### src/rtl/btn_event_ctrl.sv
// Turns debounced button levels into a single valid/ready event stream:
// one event per press, then auto-repeat events while the owning button is held.
module btn_event_ctrl #(
  parameter int N_BTN    = 4,
  parameter int HOLD_CYC = 16,
  parameter int REP_CYC  = 8
) (
  input  logic                     clk,
  input  logic                     rst,
  input  logic [N_BTN-1:0]         db_in,
  input  logic                     ev_ready,
  input  logic                     drop_clr,
  output logic                     ev_valid,
  output logic [$clog2(N_BTN)-1:0] ev_id,
  output logic                     ev_repeat,
  output logic                     ev_drop,
  output logic [1:0]               dbg_state
);

  localparam int IDW  = $clog2(N_BTN);
  localparam int MAXC = (HOLD_CYC > REP_CYC) ? HOLD_CYC : REP_CYC;
  localparam int CW   = $clog2(MAXC);
  localparam logic [CW-1:0] HOLD_LAST = CW'(HOLD_CYC - 1);
  localparam logic [CW-1:0] REP_LAST  = CW'(REP_CYC - 1);

  typedef enum logic [1:0] {
    IDLE   = 2'd0,
    HOLD   = 2'd1,
    REPEAT = 2'd2
  } state_t;

  // Handshake: an event transfers on any rising edge where ev_valid & ev_ready;
  // ev_id/ev_repeat never change while ev_valid=1 and ev_ready=0.

  state_t           state, state_n;
  logic [CW-1:0]    cnt, cnt_n;
  logic [IDW-1:0]   owner, owner_n;
  logic [N_BTN-1:0] db_q;
  logic [N_BTN-1:0] rise;
  logic [IDW-1:0]   rise_idx;
  logic             take_new;
  logic             issue;
  logic             issue_rep;
  logic [IDW-1:0]   issue_id;
  logic             discard;

  assign rise      = db_in & ~db_q;
  assign discard   = issue & ev_valid & ~ev_ready;
  assign dbg_state = state;

  always_comb begin
    rise_idx = '0;
    for (int i = N_BTN - 1; i >= 0; i--) begin
      if (rise[i]) rise_idx = IDW'(i);
    end
  end

  always_comb begin
    state_n   = state;
    cnt_n     = cnt;
    owner_n   = owner;
    take_new  = 1'b0;
    issue     = 1'b0;
    issue_rep = 1'b0;
    issue_id  = owner;
    case (state)
      IDLE: take_new = 1'b1;
      HOLD: begin
        if (!db_in[owner]) begin
          take_new = 1'b1;
        end else if (cnt == HOLD_LAST) begin
          issue     = 1'b1;
          issue_rep = 1'b1;
          state_n   = REPEAT;
          cnt_n     = '0;
        end else begin
          cnt_n = cnt + CW'(1);
        end
      end
      REPEAT: begin
        if (!db_in[owner]) begin
          take_new = 1'b1;
        end else if (cnt == REP_LAST) begin
          issue     = 1'b1;
          issue_rep = 1'b1;
          cnt_n     = '0;
        end else begin
          cnt_n = cnt + CW'(1);
        end
      end
      default: take_new = 1'b1;
    endcase
    // A release cycle behaves like IDLE so a new press is taken without a gap.
    if (take_new) begin
      cnt_n = '0;
      if (rise != '0) begin
        owner_n   = rise_idx;
        issue     = 1'b1;
        issue_rep = 1'b0;
        issue_id  = rise_idx;
        state_n   = HOLD;
      end else begin
        state_n = IDLE;
      end
    end
  end

  always_ff @(posedge clk) begin
    db_q <= db_in;
    if (rst) begin
      state     <= IDLE;
      cnt       <= '0;
      owner     <= '0;
      ev_valid  <= 1'b0;
      ev_id     <= '0;
      ev_repeat <= 1'b0;
      ev_drop   <= 1'b0;
    end else begin
      state <= state_n;
      cnt   <= cnt_n;
      owner <= owner_n;
      if (issue && (!ev_valid || ev_ready)) begin
        ev_valid  <= 1'b1;
        ev_id     <= issue_id;
        ev_repeat <= issue_rep;
      end else if (ev_valid && ev_ready) begin
        ev_valid <= 1'b0;
      end
      if (discard) begin
        ev_drop <= 1'b1;
      end else if (drop_clr) begin
        ev_drop <= 1'b0;
      end
    end
  end

endmodule

### config.mk
export PLATFORM = ihp-sg13g2
export DESIGN_NAME = btn_event_ctrl
export DESIGN_NICKNAME = d
export VERILOG_FILES = /design/src/rtl/btn_event_ctrl.sv
export SDC_FILE = /design/constraint.sdc
export NUM_CORES = 1
export LEC_CHECK = 0
export BUFFER_PORTS_ARGS = -buffer_cell sg13g2_buf_2
export CORE_AREA = 35 35 98 101
export DETAILED_ROUTE_END_ITERATION = 10
export DIE_AREA = 0 0 133 136
export PLACE_DENSITY = 0.62
export SYNTH_ARGS = -nofsm -noshare
export SYNTH_HDL_FRONTEND = slang
export SYNTH_SLANG_ARGS = --single-unit
export TNS_END_PERCENT = 100
### constraint.sdc
create_clock -name clk -period 1.25 [get_ports clk]
set_input_delay 0.0625 -clock clk [delete_from_list [all_inputs] [get_ports clk]]
set_output_delay 0.0625 -clock clk [all_outputs]
set_load 0.05 [all_outputs]
==> results of run 1 <==
-- state kept, by name, summed over array words and instances, names as in the netlist --
| signal | cells |
|---|---|
| cnt | 4 |
| dbg_state | 2 |
| ev_repeat | 1 |
| owner | 2 |
| db_q | 4 |
| ev_id | 2 |
| ev_drop | 1 |
| ev_valid | 1 |
-- how the worst max path moves through the flow --
stage                              startpoint               endpoint  cells past startpoint
floorplan           dbg_state[0]$_SDFFE_PP0P_  ev_id[1]$_SDFFE_PP0P_                      5
global placement          owner[0]$_SDFF_PP0_  ev_id[1]$_SDFFE_PP0P_                      5
detailed placement        owner[0]$_SDFF_PP0_  ev_id[0]$_SDFFE_PP0P_                      5
CTS                       owner[0]$_SDFF_PP0_  ev_id[0]$_SDFFE_PP0P_                      5
global route        dbg_state[0]$_SDFFE_PP0P_  ev_id[0]$_SDFFE_PP0P_                      6
finish                    owner[0]$_SDFF_PP0_  ev_id[1]$_SDFFE_PP0P_                      6
-- placed cells by master (no fill, tap or decap), types with 5 or more instances in the layout --
master / synthesis / final
nand2b_1: 9 / 9
dfrbpq_1: 17 / 14
a21oi_1: 10 / 10
buf_1: 2 / 9
buf_2: 0 / 19
nor3_1: 6 / 6
inv_1: 3 / 6
dlygate4sd3_1: 0 / 5
tiehi: 1 / 17
-- cells by family (layout without fill, tap and decap cells) --
logic type | Yosys count | after routing | share of synthesized area
flip-flops | 17 | 17 | 0.567
AO/OA/AOI/OAI | 19 | 19 | 0.131
multiplexers | 3 | 3 | 0.0383
XOR/XNOR | 4 | 4 | 0.0395
AND/OR/NAND/NOR | 32 | 32 | 0.199
other | 1 | 17 | 0.00494
buffers and inverters | 5 | 39 | 0.0210
-- stage by stage --
step / util / hold slack [ns] / cells / setup TNS [ns] / instance area (µm²)
2_1_floorplan: - / 0.0947 / 97 / 0 / 1590
3_3_place_gp: 0.453 / 0.173 / 112 / 0 / 1720
3_5_place_dp: 0.453 / 0.174 / 112 / 0 / 1720
4_1_cts: 0.491 / 0.0608 / 125 / 0 / 1870
5_1_grt: 0.503 / 0.0559 / 131 / -0.00428 / 1910
6_report: 0.503 / 0.0610 / 131 / 0 / 1910
-- per-layer routing --
metal / vias up / global-route usage / wire [µm]
Metal2: 277 / 0.0555 / 1550
Metal4: 0 / 0 / 23
Metal5: - / 0 / 0
Metal3: 4 / 0.0352 / 1120
Metal1: 376 / - / -
-- power by group through the flow --
stage	clock network, µW	registers, µW	logic [µW]
4_1_cts	219	777	137
5_1_grt	245	779	160
3_3_place_gp	0	787	127
3_5_place_dp	0	789	127
2_1_floorplan	0	811	64.9
6_report	212	778	146
-- synthesized netlist by cell type --
master | number | area [µm²]
a21o_1 | 2 | 25.4
a21oi_1 | 10 | 90.7
a221oi_1 | 2 | 29.0
a22oi_1 | 1 | 10.8
and2_1 | 1 | 9.07
and3_1 | 1 | 12.7
buf_1 | 2 | 14.5
dfrbpq_1 | 17 | 833
inv_1 | 3 | 16.3
mux2_1 | 2 | 36.3
mux2_2 | 1 | 20.0
nand2_1 | 2 | 14.5
nand2b_1 | 9 | 81.6
nand3_1 | 2 | 18.1
nand4_1 | 1 | 10.9
nor2_1 | 4 | 29.0
nor2b_1 | 4 | 36.3
nor3_1 | 6 | 54.4
o21ai_1 | 4 | 36.3
or2_1 | 1 | 9.07
or4_2 | 1 | 16.3
tiehi | 1 | 7.26
xnor2_1 | 2 | 29.0
xor2_1 | 2 | 29.0
-- worst max-delay path, cell delays in order, from the launching register on --
cell,delay [ns]
dfrbpq_2,0.22
mux2_1,0.17
o21ai_1,0.18
o21ai_1,0.15
buf_1,0.10
a21oi_1,0.08
mux2_1,0.17
-- repair_timing --
item / 4_1_cts / 5_1_grt
hold endpoints to repair: 5 / 0
setup buffers: 0 / 6
resized for setup: 0 / 1
setup endpoints to repair: 0 / 5
hold buffers: 5 / 0
-- cell type report --
class	count	area share
sequential	17	0.438
multi-input combinational	58	0.313
timing repair buffer	28	0.143
tie	17	0.0645
clock buffer	5	0.0237
clock inverter	3	0.00854
inverter	3	0.00854
==> flow_metrics.tcl, run 1 <==
set metrics [dict create \
    drtPass1Iterations 4 \
    vias_per_cell 5.02 \
    skew_ns 0.00323 \
    routed_wl_mm 2.69 \
    max_freq_mhz 856 \
    dp_slack_ns 0.0370 \
    relSlewSlack 0.927 \
    fin_crit_sh 0.934 \
    antenna_found_initial 0 \
    cts_buffer_depth 2 \
    drive_gt1_frac 0.183 \
    regToRegEndpoint "ev_id[1]$_SDFFE_PP0P_" \
    path_class "flip-flop to flip-flop" \
    post-route-min-period_ns 1.17 \
    area_growth_pct 30.1 \
    core.rowCount 16 \
    power_frac_seq 0.685 \
    vias 657 \
    grt_pass1_vias 715 \
    cts_tree "done" \
    cts.sinks 17 \
    drv_fanout 0 \
    fin_ws_ns 0.0823 \
    die_w_um 133 \
    clkTransAtPathRegs_ns 0.06 \
    clkPwrFrac 0.187 \
    final_hold_viol_count 0 \
    hold_end "ev_drop$_SDFFE_PP0P_" \
    netSwitchingFraction 0.194 \
    htree_levels 2 \
    die_h_um 136 \
    drv_cap 0 \
    cp.arrival_ns 1.25 \
    finalMaxSlewViolations 0 \
    multi_input_area_um2 599 \
    finalSetupViolCount 0 \
    cts_root_buf "buf_2" \
    cp_max_fo 4 \
    grt_pass1_wl_mm 4.18 \
    synth.yosys.seq_area_share 0.567 \
    dp_hpwl_mm 2.07 \
    syn_inst 81 \
    syn_avg_cell_area_um2 18.1 \
    worstSetupStartpointType "flip-flop" \
    core_region_area_mm2 0.00380 \
    seq_area_um2 838 \
    ir_worst_vdd_mv 3.12 \
    drtIter0Drc 20 \
    diodes 0 \
    worst_pin_slew_ns 0.183 \
    ys_warn_count 1 \
    fillers 249 \
    r2r_cells 6 \
    ys_ff_latch 17 \
    switchingPower_uw 221 \
    routedWlPerCell_um 20.5 \
    place.gp.congestion 0.453 \
    port_buffers 14 \
    p_total_uw 1140 \
    grt_max_degree 8 \
    syn_area_mm2 0.00147 \
    p_int_uw 916 \
    nets 138 \
    clkLatencyLatePin_ns 0.20 \
    cts_buffers 5 \
    status "finished clean" \
    drc_errors 0 \
    start_util 0.386 \
    rr_startpoint "owner[0]$_SDFF_PP0_" \
    hold_path_class "input port to flip-flop" \
    grt.overflow.total 0 \
    cp.required_ns 1.34 \
    p_leak_uw 0.122 \
    ys_types 24 \
    num_tap_cells 0 \
    p_per_area_mw_per_mm2 594 \
    holdPathStages 3 \
    pwr-share-comb 0.128 \
    worst_setup_path_end_kind "flip-flop" \
    rrSetupSlack_ns 0.08 \
    dieArea_mm2 0.0181 \
    boundaryPins 15 \
    track_usage 0.0221 \
    postRouteAntennaNets 0 \
    hp-start "drop_clr" \
]
Power figures use the tool's default switching activity.
==> inputs of run 2 (changes only) <==
--- a/config.mk
+++ b/config.mk
@@ -7,6 +7,7 @@
 export LEC_CHECK = 0
 export BUFFER_PORTS_ARGS = -buffer_cell sg13g2_buf_2
 export CORE_AREA = 35 35 98 101
+export CTS_BUF_LIST = sg13g2_buf_8
 export DETAILED_ROUTE_END_ITERATION = 10
 export DIE_AREA = 0 0 133 136
 export PLACE_DENSITY = 0.62
==> run 2 against run 1 <==
  * Utilization shrank 0.48 points
  * Global-route usage is essentially flat
  * Final cell count shrank 4.6%
  * First-iteration DRC count shrank 40%
  * Die area is the same
  * Wire length shrank 5.7%
  * Clock skew shrank 0.0020 ns
  * Largest power group unchanged
  * Critical path depth is the same
==> flow_metrics.tcl, run 2 (synthesized netlist as in run 1, its figures left out) <==
set metrics [dict create \
    status "finished clean" \
    post-route-min-period_ns 1.14 \
    ir_worst_vdd_mv 3.83 \
    grt_pass1_wl_mm 4.05 \
    cp.required_ns 1.26 \
    htree_levels 2 \
    diodes 0 \
    cts_hold_buf 0 \
    p_leak_uw 0.123 \
    place_area_mm2 0.00172 \
    path_class "flip-flop to flip-flop" \
    routed_wl_mm 2.54 \
    max_freq_mhz 878 \
    cts_tree "done" \
    grt_max_degree 8 \
    antenna_found_initial 0 \
    finalMaxSlewViolations 0 \
    hold_path_class "input port to flip-flop" \
    start_util 0.386 \
    slowest_delay_ns 0.22 \
    drv_cap 0 \
    ctsResizeCount 0 \
    die_w_um 133 \
    crit_top_cell "o21ai_1" \
    postRouteAntennaNets 0 \
    largestRegisters "cnt (4), db_q (4)" \
    final_hold_viol_count 0 \
    p_total_uw 1370 \
    dieArea_mm2 0.0181 \
    die_h_um 136 \
    cp_top_family "compound AO/OA/AOI/OAI gates" \
    relSlewSlack 0.927 \
    fin_crit_sh 0.911 \
    dp_slack_ns 0.0370 \
    clkTransAtPathRegs_ns 0.02 \
    area_growth_pct 28.9 \
    layout_commonest_cell "tiehi" \
    port_buffers 14 \
    p_per_area_mw_per_mm2 722 \
    cts_buffers 5 \
    grt.overflow.total 0 \
    clkLatencyLatePin_ns 0.14 \
    num_tap_cells 0 \
    skew_ns 0.00126 \
    finalSetupTns_ns 0 \
    track_usage 0.0216 \
    rsz0062_at_grt "false" \
    drive_gt1_frac 0.184 \
    core_region_area_mm2 0.00380 \
    worstSetupStartpointType "flip-flop" \
    cp_max_fo 4 \
    cts.sinks 17 \
    finalSetupViolCount 0 \
    cp.arrival_ns 1.15 \
    final_area_mm2 0.00189 \
    drv_fanout 0 \
    worst-path-buf-inv 1 \
    worst_pin_slew_ns 0.182 \
    boundaryPins 15 \
    place.gp.congestion 0.453 \
    final_cell_mix "tiehi, dfrbpq_1, buf_2" \
    drc_errors 0 \
    nets 132 \
    worst_setup_path_end_kind "flip-flop" \
    fin_ws_ns 0.111 \
    path_cells "mux2_1 -> o21ai_1 -> o21ai_1 -> buf_1 -> a21o_1 -> a21oi_1" \
    vias_per_cell 4.98 \
    cts_root_buf "buf_8" \
    drtIter0Drc 12 \
    cts_buffer_depth 2 \
    drtPass1Iterations 2 \
    routedWlPerCell_um 20.3 \
    core.rowCount 16 \
    grt_pass1_vias 693 \
    slowest_stage "dfrbpq_1" \
    dp_hpwl_mm 2.07 \
    vias 623 \
]
==> run 2: cell count changes in the layout (fill, tap and decap cells not counted), sizes merged <==
cell,change
dlygate4sd3,-5
buf,-1
==> run 2: timing repair <==
| item | 4_1_cts | 5_1_grt |
|---|---|---|
| hold endpoints to repair | 0 | 0 |
| setup buffers | 0 | 5 |
| endpoints found under the setup margin | 0 | 3 |
==> run 2: path summary, 6_finish.rpt <==
kind	from	endpoint	slack (ns)	cells after the start
hold / removal	db_in[3]	db_q[3]$_DFF_P_	0.03	1
setup reg to reg	owner[0]$_SDFF_PP0_	ev_drop$_SDFFE_PP0P_	0.11	6
hold reg to reg	ev_drop$_SDFFE_PP0P_	ev_drop$_SDFFE_PP0P_	0.30	2
setup / recovery	owner[0]$_SDFF_PP0_	ev_drop$_SDFFE_PP0P_	0.11	6
==> run 2: per-stage QoR <==
stage | utilization | hold slack, ns | cells
6_report | 0.498 | 0.0286 | 125
5_1_grt | 0.498 | 0.0221 | 125
4_1_cts | 0.489 | 0.0219 | 120
3_5_place_dp | 0.453 | 0.174 | 112
3_3_place_gp | 0.453 | 0.173 | 112
2_1_floorplan | - | 0.0947 | 97
==> run 2: area by class of cell <==
class	instances	area, µm²
Fill cell	252	1910
Sequential cell	17	836
Tie cell	17	123
Clock inverter	3	16.3
Inverter	3	16.3
Timing Repair Buffer	22	185
Multi-Input combinational cell	58	599
Clock buffer	5	118
==> run 2: report_power, final <==
group	total [µW]	internal (µW)	switching, µW
Clock	450	301	149
Combinational	134	54.2	80.2
Sequential	783	770	12.6
==> run 2: metal layers <==
layer | GRT usage | wire length, µm | up-vias
Metal5 | 0 | 0 | -
Metal4 | 0 | 21 | 0
Metal3 | 0.0346 | 1070 | 2
Metal2 | 0.0543 | 1450 | 252
Metal1 | - | - | 369
